[src/rtl/graphing_hw_pkg.sv]
// Shared types for the 2D geometry hardware layer: coordinates, points and
// the rasterizer control states.
package graphing_hw_pkg;

  localparam int COORD_W = 16;

  typedef logic signed [COORD_W-1:0] coord_t;

  typedef struct packed {
    coord_t x;
    coord_t y;
  } point2d_t;

  typedef enum logic [1:0] {
    IDLE  = 2'd0,
    SETUP = 2'd1,
    STEP  = 2'd2
  } rast_state_t;

endpackage

[src/rtl/line2d_rasterizer.sv]
// Bresenham line rasterizer: takes one segment (two signed endpoints) and
// streams every grid point on it, endpoints included, one point per cycle.
module line2d_rasterizer #(
  parameter int COORD_W = 16
) (
  input  logic                      clk,
  input  logic                      rst,
  input  logic                      in_valid,
  output logic                      in_ready,
  input  logic signed [COORD_W-1:0] in_x0,
  input  logic signed [COORD_W-1:0] in_y0,
  input  logic signed [COORD_W-1:0] in_x1,
  input  logic signed [COORD_W-1:0] in_y1,
  output logic                      out_valid,
  input  logic                      out_ready,
  output logic signed [COORD_W-1:0] out_x,
  output logic signed [COORD_W-1:0] out_y,
  output logic                      out_last,
  output logic                      busy
);
  import graphing_hw_pkg::*;

  // Differences and the error term need two extra bits so a full-range
  // span cannot overflow; 2*err needs one more.
  localparam int DW = COORD_W + 2;
  localparam int EW = COORD_W + 3;

  rast_state_t               state;
  logic signed [COORD_W-1:0] x0_q, y0_q, x1_q, y1_q;
  logic signed [DW-1:0]      dx_q, dy_q, err_q;
  logic                      sx_neg, sy_neg;

  // in_ready is forced low in the reset cycle itself, high whenever idle.
  assign in_ready = (state == IDLE) && !rst;
  assign busy     = (state != IDLE);

  // Setup datapath: signed spans and their magnitudes.
  logic signed [DW-1:0] ddx, ddy, adx, ady;
  always_comb begin
    ddx = DW'(x1_q) - DW'(x0_q);
    ddy = DW'(y1_q) - DW'(y0_q);
    adx = ddx[DW-1] ? -ddx : ddx;
    ady = ddy[DW-1] ? -ddy : ddy;
  end

  // Step datapath: both axis decisions use the same e2.
  logic signed [EW-1:0]      e2;
  logic                      step_x, step_y;
  logic signed [DW-1:0]      err_nxt;
  logic signed [COORD_W-1:0] nx, ny;
  logic                      last_nxt;
  always_comb begin
    e2      = EW'(err_q) <<< 1;
    step_x  = (e2 >= EW'(dy_q));
    step_y  = (e2 <= EW'(dx_q));
    err_nxt = err_q;
    if (step_x) err_nxt = err_nxt + dy_q;
    if (step_y) err_nxt = err_nxt + dx_q;
    nx = out_x;
    ny = out_y;
    if (step_x) nx = sx_neg ? out_x - COORD_W'(1) : out_x + COORD_W'(1);
    if (step_y) ny = sy_neg ? out_y - COORD_W'(1) : out_y + COORD_W'(1);
    last_nxt = (nx == x1_q) && (ny == y1_q);
  end

  // Control FSM with registered point outputs; cur position lives in out_x/out_y.
  always_ff @(posedge clk) begin
    if (rst) begin
      state     <= IDLE;
      out_valid <= 1'b0;
      out_last  <= 1'b0;
      out_x     <= '0;
      out_y     <= '0;
      x0_q      <= '0;
      y0_q      <= '0;
      x1_q      <= '0;
      y1_q      <= '0;
      dx_q      <= '0;
      dy_q      <= '0;
      err_q     <= '0;
      sx_neg    <= 1'b0;
      sy_neg    <= 1'b0;
    end else begin
      case (state)
        IDLE: begin
          if (in_valid) begin
            x0_q  <= in_x0;
            y0_q  <= in_y0;
            x1_q  <= in_x1;
            y1_q  <= in_y1;
            state <= SETUP;
          end
        end
        SETUP: begin
          dx_q      <= adx;
          dy_q      <= -ady;
          err_q     <= adx - ady;
          sx_neg    <= ddx[DW-1];
          sy_neg    <= ddy[DW-1];
          out_x     <= x0_q;
          out_y     <= y0_q;
          out_last  <= (x0_q == x1_q) && (y0_q == y1_q);
          out_valid <= 1'b1;
          state     <= STEP;
        end
        STEP: begin
          if (out_ready) begin
            if (out_last) begin
              out_valid <= 1'b0;
              out_last  <= 1'b0;
              state     <= IDLE;
            end else begin
              err_q    <= err_nxt;
              out_x    <= nx;
              out_y    <= ny;
              out_last <= last_nxt;
            end
          end
        end
        default: begin
          out_valid <= 1'b0;
          out_last  <= 1'b0;
          state     <= IDLE;
        end
      endcase
    end
  end

endmodule
[config.mk]
export PLATFORM = ihp-sg13g2
export DESIGN_NAME = line2d_rasterizer
export DESIGN_NICKNAME = d
export VERILOG_FILES = /design/src/rtl/graphing_hw_pkg.sv /design/src/rtl/line2d_rasterizer.sv
export SDC_FILE = /design/constraint.sdc
export NUM_CORES = 1
export LEC_CHECK = 0
export ABC_AREA = 1
export BUFFER_PORTS_ARGS = -buffer_cell sg13g2_buf_2
export CAP_MARGIN = 20
export CELL_PAD_IN_SITES_DETAIL_PLACEMENT = 2
export CELL_PAD_IN_SITES_GLOBAL_PLACEMENT = 2
export CORE_MARGIN = 20
export CORE_UTILIZATION = 41
export DETAILED_ROUTE_END_ITERATION = 16
export PLACE_DENSITY = 0.88
export REMOVE_ABC_BUFFERS = 1
export SETUP_SLACK_MARGIN = 0.5
export SLEW_MARGIN = 20
export SYNTH_ARGS = -nofsm -noshare
export SYNTH_HDL_FRONTEND = slang
export SYNTH_SLANG_ARGS = --single-unit
[constraint.sdc]
create_clock -name clk -period 7 [get_ports clk]
set_input_delay 1.05 -clock clk [delete_from_list [all_inputs] [get_ports clk]]
set_output_delay 1.05 -clock clk [all_outputs]
set_load 0.05 [all_outputs]
Word level (Yosys, flattened, before mapping) --
Index checks and enable logic that the tools add are counted.
Operators by class: reductions and logical operators 12, multiply operators 0, magnitude comparators 2, eq/ne operators 10, div/mod/pow operators 0, shift-type cells 0, add/subtract/negate cells 12, mux-type cells 27, bitwise logic cells 1
Operators with widths (number):
- 16-bit two-way mux | 8
- 18-bit two-way mux | 6
- 16-bit == test | 4
- 16-bit one-hot mux with 2 select lines | 2
- 18-bit adder | 2
- 17-bit negation with 18-bit output | 2
- 18-bit one-hot mux with 2 select lines | 1
- 16-bit by 16-bit subtractor with 17-bit output | 2
- 16-bit by 2-bit adder with 16-bit output, second input constant | 2
- 16-bit by 2-bit subtractor with 16-bit output, second input constant | 2
- 19-bit by 18-bit greater-or-equal comparator with 1-bit output | 1
- 19-bit by 18-bit less-or-equal comparator with 1-bit output | 1
- 18-bit negation | 1
- 18-bit subtractor | 1
- 3-bit AND reduction | 3
- 2-bit inequality test, second input constant | 4
- 2-bit two-way mux | 3
- 1-bit one-hot mux with 3 select lines | 2
- 2-bit one-hot mux with 3 select lines | 1
- 1-bit two-way mux | 4
- 2-bit AND reduction | 2
- 2-bit nonzero test | 2
- 1-bit logical AND | 3
- 2-bit by 1-bit == test with 1-bit output, second input constant | 1
- 4 further kinds | 4
Storage, ports and cells: flip-flop bits (word level) 156, bits in latches 0, ROM bits 0, memory bits (writable) 0, input port bits 68, memories 0

Longest topological paths before layout --
Gate-level depths: netlist of run 1.
depth in word-level cells 8, depth in mapped cells 41, gate-level depth less buffers 41

Least setup slack after synthesis of run 1 --
No wires, ideal clock.
kind register -> register, start register y1_q[0], end register err_q[15], arrival time 2.860 ns, stages on the path, launching flop included 38, slack 4.017 ns, setup time 0.123 ns, required time 6.877 ns, cells stage by stage dfrbpq_1 -> buf_8 -> nor2_2 -> o21ai_1 -> nand2_2 -> nand2_2 -> nand3_1 -> nand2_2 -> nand3_1 -> nand2_2 -> nand3_1 -> nand2_2 -> nand3_1 -> nand2_2 -> nand4_1 -> nand2_2 -> nand2_2 -> buf_4 -> (+2 left out) -> inv_2 -> xnor2_1 -> o21ai_1 -> nand2_2 -> nand2_2 -> nand3_1 -> nand2_2 -> nand3_1 -> nand2_2 -> nand3_1 -> nand2_2 -> nand3_1 -> nand2_2 -> nand3_1 -> nand2_2 -> nand3_1 -> nand3_1 -> a21oi_2
Between the ends: word-level cells in the longest chain between the ends 5
Ends and longest elaborated chain:
- from (decl) | line line2d_rasterizer.sv:29 | logic signed [COORD_W-1:0] x0_q, y0_q, x1_q, y1_q;
- from (signal assigned) | line line2d_rasterizer.sv:90 | y1_q <= in_y1;
- 16-bit by 16-bit subtractor with 17-bit output * | line line2d_rasterizer.sv:41 | ddy = DW'(y1_q) - DW'(y0_q);
- 17-bit negation with 18-bit output | line line2d_rasterizer.sv:43 | ady = ddy[DW-1] ? -ddy : ddy;
- 18-bit two-way mux * | line line2d_rasterizer.sv:43
- 18-bit subtractor * | line line2d_rasterizer.sv:97 | err_q <= adx - ady;
- 18-bit one-hot mux with 2 select lines * | line line2d_rasterizer.sv:84 | case (state)
- to (signal assigned) | line line2d_rasterizer.sv:97
- to (signal assigned) | line line2d_rasterizer.sv:113 | err_q <= err_nxt;
- to (decl) | line line2d_rasterizer.sv:30 | logic signed [DW-1:0] dx_q, dy_q, err_q;
Every way passes the cells marked *; elsewhere a longest branch is shown, timed or not. A chain may end at the register's enable or synchronous reset.

Final worst setup path of run 1 --
Same ends and word-level chain as after synthesis.

==> out/qor_table.md, run 1 <==
| Result | Reported |
|:---|:---|
| Commonest non-fill, non-tap cell in the layout | sg13g2_nand2_1 |
| Most frequent cell on the critical path | sg13g2_nand2_2 |
| Cell area after placement | 25400 um2 |
| Total of flip-flops plus latches after synthesis | 153 |
| Most frequent cells in the layout | sg13g2_nand2_1 (336), sg13g2_a21oi_1 (270), sg13g2_inv_1 (222) |
| Number of different library cells in the post-synthesis netlist | 31 |
| Slew at the pin closest to its max-slew limit | 374 ps |
| Setup fix buffers added after clock tree synthesis | 0 |
| Grt Metal2 use | 0.277 |
| Core footprint | 57400 um2 |
| Antenna diodes | 0 |
| Remaining design rule violation count | 0 |
| Count of buffers from port buffering | 103 |
| Yosys Warn Count | 1 |
| Number of cells upsized or downsized after cts | 0 |
| Vias in the first global route | 14400 |
| Slowest stage delay, CP | 220 ps |
| Critical path capture point type | flop |
| Final weighted congestion in routability-driven placement | 0.515 |
| Area of the mapped netlist | 23900 um2 |
| Worst EP arrival | 4230 ps |
| Register clock-pin slew on the reported worst setup and hold paths | 30 ps |
| Tap cells | 0 |
| Metal3 Use GR | 0.159 |
| Final Max Slew Viols | 0 |
| Worst skew pair latency | 380 ps |
| Combined buffer and inverter count along the critical path | 3 |
| Total of hold buffers inserted after clock tree synthesis | 0 |
| Slowest stage cell on the critical path | sg13g2_dfrbpq_1 |
| Number of buffers on the longest clock path | 3 |
| Post-route minimum period | 3970 ps |
| Violations in the final reports | max-fanout violations |
| Vias | 13300 |
| TritonCTS clock tree | done |
| Power density over cell area | 153 nW/um2 |
| Global route total overflow | 0 |
| Effective utilization at floorplan | 0.416 |
| Final routed wirelength across all metal layers | 64.5 mm |
| Synth-to-Final Area Change | 12.7% |
| Max Fanout on Critical Path | 6 |
| Slew HR | 0.851 |
| Summed area of non-filler cells in the final layout | 26900 um2 |
| Height of the die | 281 um |
| Max Clock Freq | 0.252 GHz |
| RSZ-0062 raised after global routing | false |
| Iteration count of the initial detailed-routing pass | 4 |
| Top Family by Delay on Critical Path | simple AND/OR/NAND/NOR gates |
| Number of clock buffers inserted by TritonCTS | 49 |
| Horizontal die dimension | 281 um |
| Via count normalized by instance count | 5.80 |
| Launching element type of the critical path | flop |
| Mean routed wirelength per cell | 28.2 um |
| End-of-flow core utilization | 0.469 |
| Share of layout cells above drive strength 1 | 0.0979 |
| Largest clock skew in the final design | 11.9 ps |
| Initial DRC count | 638 |
| Max-fanout violation count | 1 |
| Die area | 79100 um2 |
| Final critical-path share of the clock period | 0.567 |
| Num Clock Sinks | 153 |
| Mapped Avg Cell Area | 11.9 um2 |
| Status | finished, violations left |
| Number of maximum-capacitance constraint violations | 0 |
| P_leak | 1950 nW |
| Final-report hold violation count | 0 |
| Share of the synthesized area in the top cell type | 0.314 |
| Initial antenna violation count | 0 |
| Final #Nets | 2352 |
| Worst vdd ir | 0.00668 V |
| Global-route wire length before repair | 101 mm |
| Post-route setup TNS | 0 ps |
| Total global routing track utilization | 0.107 |
| # IOs | 104 |
| Global routing usage on Metal4 | 0.00369 |
| Cell count after synthesis | 2006 |
| Max H-tree Level | 5 |
| Busiest layer in global routing | Metal2 |
| Part of the Yosys area used for sequential elements | 0.314 |
| Total design power | 4.12 mW |
| Cell types with the largest area share after synthesis | sg13g2_dfrbpq_1 (31%), sg13g2_a21oi_1 (10%), sg13g2_nand2_1 (10%), sg13g2_o21ai_1 (7.5%), sg13g2_xnor2_1 (6.1%) |
| Pin count of the biggest net entering global routing | 17 |
| Detail Route Antenna Nets | 0 |
| Worst min-delay path class | reg2reg |
| Clock root buffer | sg13g2_buf_8 |
| Required time reported for the critical path endpoint | 7260 ps |
| Largest area contributor in the netlist | sg13g2_dfrbpq_1 |
| Detail Placement HPWL | 52.5 mm |
| Setup CP Type | reg2reg |
| Finish-stage setup viols | 0 |
| Worst Hold Margin | 321 ps |
| Number of rows created at floorplan | 63 |
routing by layer:
metal | vias up | wire length, um
Metal1 | 6983 | -
Metal2 | 6126 | 36500
Metal3 | 154 | 26500
Metal4 | 2 | 1510
Metal5 | - | 9
worst paths after layout:
| kind | start | end | slack, ps | depth (start not counted) |
|---|---|---|---|---|
| worst max register to register | y1_q[0]$_SDFFE_PP0P_ | err_q[15]$_SDFFE_PP0P_ | 3030 | 38 |
| worst max-delay path | y1_q[0]$_SDFFE_PP0P_ | err_q[15]$_SDFFE_PP0P_ | 3030 | 38 |
| worst min-delay path | x0_q[0]$_SDFFE_PP0P_ | x0_q[0]$_SDFFE_PP0P_ | 320 | 2 |
| worst min register to register | x0_q[0]$_SDFFE_PP0P_ | x0_q[0]$_SDFFE_PP0P_ | 320 | 2 |
worst reg2reg max path, delay by kind of cell, from the launching register on:
kind,cells,stage delay (ps)
AOI/OAI and AO/OA,3,470
buffers and inverters,3,380
xor gates and xnor gates,2,240
and+or+nand+nor,30,2550
DFF,1,220
cells by family after synthesis:
kind of cell           share of synthesized area
AO/OA/AOI/OAI                              0.207
flip-flops                                 0.314
XOR/XNOR                                  0.0949
multiplexers                            0.000760
AND/OR/NAND/NOR                            0.269
other                                   0.000304
buffers and inverters                      0.114
cell usage after synthesis, drive strengths merged:
library cell,number
tiehi,1
xnor2,101
a221oi,14
inv,237
nand4,7
nand2,369
o21ai,198
nor2,207
and2,12
dfrbpq,153
mux2,1
nor2b,33
or2,4
a21oi,274
a22oi,22
nand3,80
nor3,15
buf,142
nor4,8
xor2,55
nand2b,40
a21o,15
nand3b,18
report_power, final:
group	internal, mW	switching [mW]
combinational	0.596	1.15
sequential	1.30	0.0659
clock	0.681	0.331
area by class of cell:
class | instances | area [um2]
Sequential cell | 153 | 7500
Clock buffer | 49 | 1500
Timing Repair Buffer | 217 | 1760
Multi-Input combinational cell | 1473 | 13600
Clock inverter | 7 | 38.1
Inverter | 237 | 1360
Fill cell | 4119 | 30500
Tie cell | 153 | 1110
metrics by stage:
stage / worst slack [ps] / std cells
floorplan: 3670 / 2016
global placement: 3130 / 2233
detailed placement: 2930 / 2233
CTS: 2890 / 2289
global route: 2380 / 2289
finish: 3030 / 2289
registers in the layout, indices dropped and copies added (netlist names), 2 cells and up:
name / count
y0_q: 16
out_x: 16
x1_q: 16
y1_q: 16
err_q: 18
dy_q: 17
state: 2
dx_q: 16
out_y: 16
x0_q: 16
Note: power is estimated with default switching activity, not from simulation.
==> run 2: changes to the inputs <==
- CORE_UTILIZATION: 41 -> 38
- PLACE_DENSITY: 0.88 -> 0.82
- clock period: 7 -> 3.8 ns (I/O delays scaled with it)
==> run 2 against run 1 <==
Against the previous run: the flow finishes with violations (max-fanout violations, negative setup slack); flip-flop and latch count unchanged; global-route usage increased by 1.1 points; non-clock buffer count increased by 185; combinational power increased by 140%; sequential power increased by 85%; design area increased by 6.4%; sequential share of layout area decreased by 1.6 points; utilization decreased by 0.30 points; clock power increased by 91%; die area increased by 6.8%; highest routed layer unchanged.
==> out/qor_table.md, run 2 (synthesis gave the netlist of run 1 again) <==
| Result | Reported | vs previous |
|:---|:---|:---|
| Number of rows created at floorplan | 65 | was 63 |
| Post-route minimum period | 3970 ps | about the same |
| Final #Nets | 2537 | was 2352 |
| Hold Path Cell Cnt | 2 | unchanged |
| Detail Placement HPWL | 54.7 mm | was 52.5 mm |
| Setup WS post-layout | -169 ps | was 3030 ps |
| Final Max Slew Viols | 0 | unchanged |
| Most frequent cells in the layout | sg13g2_nand2_1 (319), sg13g2_a21oi_1 (265), sg13g2_buf_1 (258) | was sg13g2_nand2_1 (336), sg13g2_a21oi_1 (270), sg13g2_inv_1 (222) |
| # IOs | 104 | unchanged |
| Height of the die | 291 um | was 281 um |
| Count of buffers from port buffering | 103 | unchanged |
| Antenna diodes | 0 | unchanged |
| Tap cells | 0 | unchanged |
| TritonCTS clock tree | done | unchanged |
| Most frequent cell on the critical path | sg13g2_nand2_2 | unchanged |
| Max-fanout violation count | 1 | unchanged |
| Final weighted congestion in routability-driven placement | 0.514 | was 0.515 |
| Slowest stage cell on the critical path | sg13g2_a221oi_1 | was sg13g2_dfrbpq_1 |
| Critical path capture point type | flop | unchanged |
| Worst min-delay path class | reg2reg | unchanged |
| FF-to-FF setup slack | -170 ps | was 3030 ps |
| Effective utilization at floorplan | 0.388 | was 0.416 |
| Worst hold start | y0_q[0]$_SDFFE_PP0P_ | was x0_q[0]$_SDFFE_PP0P_ |
| Capturing point of the worst reg2reg path | err_q[11]$_SDFFE_PP0P_ | was err_q[15]$_SDFFE_PP0P_ |
| Final routed wirelength across all metal layers | 84.4 mm | was 64.5 mm |
| Global route total overflow | 0 | unchanged |
| P_leak | 2130 nW | was 1950 nW |
| Total global routing track utilization | 0.117 | was 0.107 |
| Part of the power in registers | 0.294 | was 0.331 |
| Depth of the worst register-to-register path | 40 | was 38 |
| Max reg flops | 18 | unchanged |
| Number of clock buffers inserted by TritonCTS | 49 | unchanged |
| Max Clock Freq | 0.252 GHz | about the same |
| Slowest stage delay, CP | 190 ps | was 220 ps |
| Post-route setup TNS | -581 ps | was 0 ps |
| Endpoint of the worst setup timing path | err_q[11]$_SDFFE_PP0P_ | was err_q[15]$_SDFFE_PP0P_ |
| Initial antenna violation count | 0 | unchanged |
| Remaining design rule violation count | 0 | unchanged |
| Number of maximum-capacitance constraint violations | 0 | unchanged |
| Total of hold buffers inserted after clock tree synthesis | 0 | unchanged |
| Pin count of the biggest net entering global routing | 17 | unchanged |
| Required time reported for the critical path endpoint | 4020 ps | was 7260 ps |
| Wire length on Metal3 | 32.6 mm | was 26.5 mm |
| Slew HR | 0.870 | was 0.851 |
| Synth-to-Final Area Change | 19.9% | was 12.7% |
| Share of layout cells above drive strength 1 | 0.128 | was 0.0979 |
| Cell Int Power | 5.09 mW | was 2.57 mW |
| Final-report hold violation count | 0 | unchanged |
| Worst setup path startpoint | x0_q[1]$_SDFFE_PP0P_ | was y1_q[0]$_SDFFE_PP0P_ |
| Sw Pwr | 3.47 mW | was 1.54 mW |
| Metal2 layer wirelength in the final routing | 46.5 mm | was 36.5 mm |
| Num Clock Sinks | 153 | unchanged |
| Register clock-pin slew on the reported worst setup and hold paths | 30 ps | about the same |
| Die area | 84400 um2 | was 79100 um2 |
| RSZ-0062 raised after global routing | true | was false |
| Power density over cell area | 299 nW/um2 | was 153 nW/um2 |
| Register with the highest flop count | err_q | unchanged |
| Clock root buffer | sg13g2_buf_8 | unchanged |
| Vias | 15500 | was 13300 |
| Setup CP Type | reg2reg | unchanged |
| Launching element type of the critical path | flop | unchanged |
| Via count normalized by instance count | 6.26 | was 5.80 |
| Horizontal die dimension | 291 um | was 281 um |
| Iteration count of the initial detailed-routing pass | 5 | was 4 |
| Minimum setup slack after placement | -28.2 ps | was 2930 ps |
| Initial DRC count | 996 | was 638 |
| Worst vdd ir | 0.0122 V | was 0.00668 V |
| Startpoint of the most critical register-to-register path | x0_q[1]$_SDFFE_PP0P_ | was y1_q[0]$_SDFFE_PP0P_ |
| Detail Route Antenna Nets | 0 | unchanged |
| Vias in the first global route | 15400 | was 14400 |
| Metal4 routed WL | 5.31 mm | was 1.51 mm |
| Largest clock skew in the final design | 18.6 ps | was 11.9 ps |
| Status | finished, violations left | unchanged |
| Commonest non-fill, non-tap cell in the layout | sg13g2_nand2_1 | unchanged |
| Core footprint | 61400 um2 | was 57400 um2 |
| Slew at the pin closest to its max-slew limit | 327 ps | was 374 ps |
| Logic gate share of total power | 0.481 | was 0.423 |
| Worst EP arrival | 4190 ps | was 4230 ps |
| Violations in the final reports | max-fanout violations, negative setup slack | was max-fanout violations |
| Mean routed wirelength per cell | 34.1 um | was 28.2 um |
| Total design power | 8.56 mW | was 4.12 mW |
| Clock share of power | 0.225 | was 0.246 |
| Final critical-path share of the clock period | 1.04 | was 0.567 |
| Max H-tree Level | 5 | unchanged |
| Max Fanout on Critical Path | 4 | was 6 |
| Finish-stage setup viols | 7 | was 0 |
| Global-route wire length before repair | 115 mm | was 101 mm |
| Leading registers by flop count | err_q x18, dy_q x17 | unchanged |
| Number of buffers on the longest clock path | 3 | unchanged |
| Worst skew pair latency | 390 ps | was 380 ps |
| Switching portion of total power | 0.405 | was 0.375 |
-- run 2: cell count changes in the layout (fill, tap and decap cells not counted), moves of 7 or more --
cell            before  now
sg13g2_nand2_2      33   50
sg13g2_buf_8        33   40
sg13g2_inv_1       222  215
sg13g2_buf_2       103  135
sg13g2_nor2_1      194  183
sg13g2_nand2_1     336  319
sg13g2_nor2_2       13   24
sg13g2_buf_1       114  258
-- run 2: final cells by class --
| type | count | area, um2 |
|---|---|---|
| Fill cell | 4329 | 32800 |
| Multi-Input combinational cell | 1473 | 13800 |
| Sequential cell | 153 | 7500 |
| Timing Repair Buffer | 402 | 3290 |
| Clock buffer | 49 | 1500 |
| Inverter | 237 | 1380 |
| Tie cell | 153 | 1110 |
| Clock inverter | 7 | 38.1 |
-- run 2: through the flow --
stage | cells | hold slack (ps) | instance area [um2] | util
after floorplan | 2016 | 285 | 23600 | -
after detailed placement | 2242 | 304 | 25400 | 0.414
after CTS | 2415 | 305 | 27900 | 0.455
after global placement | 2242 | 292 | 25400 | 0.414
final | 2474 | 309 | 28600 | 0.466
after global routing | 2474 | 328 | 28600 | 0.466
-- run 2: per-layer routing --
metal | vias up | share of wire | track usage
Metal1 | 7349 | - | -
Metal2 | 7561 | 0.55 | 0.310
Metal3 | 566 | 0.39 | 0.165
Metal4 | 2 | 0.063 | 0.00984
Metal5 | - | 0.00021 | 0
-- run 2: worst min-delay path by stage --
stage	end	slack, ps
detailed placement	out_valid$_SDFFE_PP0P_	300
floorplan	x0_q[1]$_SDFFE_PP0P_	280
CTS	x0_q[0]$_SDFFE_PP0P_	310
global route	x0_q[0]$_SDFFE_PP0P_	330
finish	y0_q[0]$_SDFFE_PP0P_	310
global placement	out_valid$_SDFFE_PP0P_	290
-- run 2: timing repair --
item / in CTS / in global routing
pin swaps: 11 / 33
setup buffers: 117 / 59
gates resized for setup: 18 / 71
setup endpoints to repair: 14 / 26
-- run 2: power by group through the flow --
stage	sequential (mW)	combinational [mW]	clock, mW
after CTS	2.51	3.52	1.88
after global placement	2.52	3.08	0
final	2.52	4.12	1.93
after detailed placement	2.53	3.23	0
after global routing	2.54	4.47	2.00
after floorplan	2.52	2.25	0
-- run 2: critical path: cells and delay by family (launching register included) --
kind	cells	cell delay, ps
buf+inv	8	700
compound gates	4	450
simple gates	26	2190
xor+xnor	2	310
flops	1	180
==> run 3: changes to the inputs <==
- BUFFER_PORTS_ARGS: -buffer_cell sg13g2_buf_2 -> not set
- CORE_UTILIZATION: 38 -> 40
- DONT_BUFFER_PORTS: not set -> 1
- SETUP_SLACK_MARGIN: 0.5 -> not set
==> run 3 against run 2 <==
Against the previous run: register-to-register slack improved by 220 ps; global-route usage fell by 1.2 points; design area fell by 8.0%; highest routed layer is now Metal4; worst hold slack got worse by 57 ps; total power decreased by 8.7%; clock-buffer cell count is the same; the run ends with max-fanout violations unresolved.
==> out/qor_table.md, run 3 (synthesis gave the netlist of run 1 again) <==
| Result | Reported | vs previous |
|:---|:---|:---|
| Worst min-delay path class | in2reg | was reg2reg |
| Remaining design rule violation count | 0 | unchanged |
| Register clock-pin slew on the reported worst setup and hold paths | 30 ps | about the same |
| Clock root buffer | sg13g2_buf_8 | unchanged |
| P_leak | 2020 nW | was 2130 nW |
| Global-route wire length before repair | 98.7 mm | was 115 mm |
| Horizontal die dimension | 284 um | was 291 um |
| Launching element type of the critical path | flop | unchanged |
| Sw Pwr | 2.94 mW | was 3.47 mW |
| Synth-to-Final Area Change | 10.4% | was 19.9% |
| Slew HR | 0.820 | was 0.870 |
| Metal4 routed WL | 1.71 mm | was 5.31 mm |
| Via count normalized by instance count | 5.93 | was 6.26 |
| Pin count of the biggest net entering global routing | 68 | was 17 |
| Required time reported for the critical path endpoint | 4060 ps | was 4020 ps |
| Leading registers by flop count | err_q x18, dy_q x17 | unchanged |
| Detail Placement HPWL | 52.3 mm | was 54.7 mm |
| Clock share of power | 0.238 | was 0.225 |
| Worst skew pair latency | 380 ps | was 390 ps |
| Final #Nets | 2281 | was 2537 |
| Top metal layer carrying routed signals | Metal4 | was Metal5 |
| Power density over cell area | 297 nW/um2 | was 299 nW/um2 |
| Wire length on Metal3 | 26.7 mm | was 32.6 mm |
| Max H-tree Level | 5 | unchanged |
| Total design power | 7.82 mW | was 8.56 mW |
| # IOs | 104 | unchanged |
| Final-report hold violation count | 0 | unchanged |
| Share of layout cells above drive strength 1 | 0.0694 | was 0.128 |
| Number of rows created at floorplan | 63 | was 65 |
| Max Clock Freq | 0.267 GHz | was 0.252 GHz |
| Final cell count without fillers | 2218 | was 2474 |
| Sequential Area | 7500 um2 | about the same |
| Status | finished, violations left | unchanged |
| Most frequent cell on the critical path | sg13g2_nand2_2 | unchanged |
| Max reg flops | 18 | unchanged |
| Count of buffers from port buffering | 0 | was 103 |
| Detail Route Antenna Nets | 0 | unchanged |
| Num Clock Sinks | 153 | unchanged |
| Number of clock buffers inserted by TritonCTS | 49 | unchanged |
| Core footprint | 58100 um2 | was 61400 um2 |
| Worst EP arrival | 4010 ps | was 4190 ps |
| Most frequent cells in the layout | sg13g2_nand2_1 (324), sg13g2_a21oi_1 (269), sg13g2_inv_1 (220) | was sg13g2_nand2_1 (319), sg13g2_a21oi_1 (265), sg13g2_buf_1 (258) |
| Part of the power in registers | 0.325 | was 0.294 |
| Vias in the first global route | 13800 | was 15400 |
| Iteration count of the initial detailed-routing pass | 5 | unchanged |
| TritonCTS clock tree | done | unchanged |
| Vias | 13100 | was 15500 |
| Final critical-path share of the clock period | 0.987 | was 1.04 |
| Slowest stage delay, CP | 200 ps | was 190 ps |
| Initial antenna violation count | 0 | unchanged |
| Tap cells | 0 | unchanged |
| Critical path capture point type | flop | unchanged |
| Multi-input combinational cell area | 13700 um2 | was 13800 um2 |
| Effective utilization at floorplan | 0.411 | was 0.388 |
| Number of buffers on the longest clock path | 3 | unchanged |
| Final Max Slew Viols | 0 | unchanged |
| RSZ-0062 raised after global routing | true | unchanged |
| Finish-stage setup viols | 0 | was 7 |
| Logic gate share of total power | 0.437 | was 0.481 |
| Max-fanout violation count | 1 | unchanged |
| Worst vdd ir | 0.0120 V | was 0.0122 V |
| Max Fanout on Critical Path | 5 | was 4 |
| Cell Int Power | 4.88 mW | was 5.09 mW |
| Metal2 layer wirelength in the final routing | 36.9 mm | was 46.5 mm |
| Height of the die | 284 um | was 291 um |
| Largest clock skew in the final design | 6.66 ps | was 18.6 ps |
| Initial DRC count | 611 | was 996 |
| Slew at the pin closest to its max-slew limit | 451 ps | was 327 ps |
| Final routed wirelength across all metal layers | 65.4 mm | was 84.4 mm |
| Register with the highest flop count | err_q | unchanged |
| Fill cell count | 4152 | was 4329 |
| Violations in the final reports | max-fanout violations | was max-fanout violations, negative setup slack |
| Switching portion of total power | 0.376 | was 0.405 |
| Global route total overflow | 0 | unchanged |
| Final weighted congestion in routability-driven placement | 0.515 | was 0.514 |
| Slowest stage cell on the critical path | sg13g2_dfrbpq_2 | was sg13g2_a221oi_1 |
| Antenna diodes | 0 | unchanged |
| Total of hold buffers inserted after clock tree synthesis | 0 | unchanged |
| Worst Hold Margin | 252 ps | was 309 ps |
| Die area | 80800 um2 | was 84400 um2 |
| Commonest non-fill, non-tap cell in the layout | sg13g2_nand2_1 | unchanged |
| Number of maximum-capacitance constraint violations | 0 | unchanged |
| Mean routed wirelength per cell | 29.5 um | was 34.1 um |
| Post-route minimum period | 3750 ps | was 3970 ps |
| Setup CP Type | reg2reg | unchanged |
| Placed Cells incl. Taps | 2121 | was 2242 |
| Total global routing track utilization | 0.105 | was 0.117 |
## run 3: cell type report
| type | instances | share of cell area |
|---|---|---|
| multi-input combinational | 1473 | 0.520 |
| sequential | 153 | 0.285 |
| clock buffer | 49 | 0.0571 |
| inverter | 237 | 0.0519 |
| timing repair buffer | 146 | 0.0426 |
| tie | 153 | 0.0422 |
| clock inverter | 7 | 0.00145 |
## run 3: power by group through the flow
stage          combinational, mW  clock, mW  sequential (mW)
3_3_place_gp                2.99          0             2.55
4_1_cts                     3.18       1.88             2.54
6_report                    3.42       1.86             2.54
3_5_place_dp                3.13          0             2.56
5_1_grt                     3.82       1.95             2.56
2_1_floorplan               2.25          0             2.52
## run 3: path summary, 6_finish.rpt
check,start,end,slack (ps),depth (start not counted)
worst min register to register,y0_q[1]$_SDFFE_PP0P_,y0_q[1]$_SDFFE_PP0P_,310,2
worst max-delay path,x0_q[0]$_SDFFE_PP0P_,err_q[15]$_SDFFE_PP0P_,50,40
worst max register to register,x0_q[0]$_SDFFE_PP0P_,err_q[15]$_SDFFE_PP0P_,50,40
worst min-delay path,rst,out_y[11]$_SDFFE_PP0P_,250,1
## run 3: what timing repair did
item | 4_1_cts | 5_1_grt
pin swaps | 2 | 16
gates cloned | 0 | 0
setup buffers | 4 | 37
endpoints found under the setup margin | 5 | 11
resized for setup | 1 | 25
## run 3: metal layers
metal | vias to the layer above | GRT usage
Metal3 | 181 | 0.156
Metal2 | 6112 | 0.274
Metal1 | 6850 | -
Metal4 | 0 | 0.00272
Metal5 | - | 0
## run 3: stage by stage
stage                     setup slack [ps]  cell area (um2)  TNS (ps)  utilization
after floorplan                        472            23600         0            -
after global placement                97.5            24400         0        0.420
after detailed placement             -46.3            24400      -106        0.420
after CTS                            -2.28            25900     -2.28        0.447
after global routing                  -365            26300     -2130        0.454
final                                 48.4            26300         0        0.454
## run 3: worst max-delay path, delay by kind of cell (launching register included)
family	cells	cell delay, ps
AND/OR/NAND/NOR	31	2460
XOR/XNOR	2	320
AO/OA/AOI/OAI	3	280
flip-flops	1	200
buffers and inverters	4	360
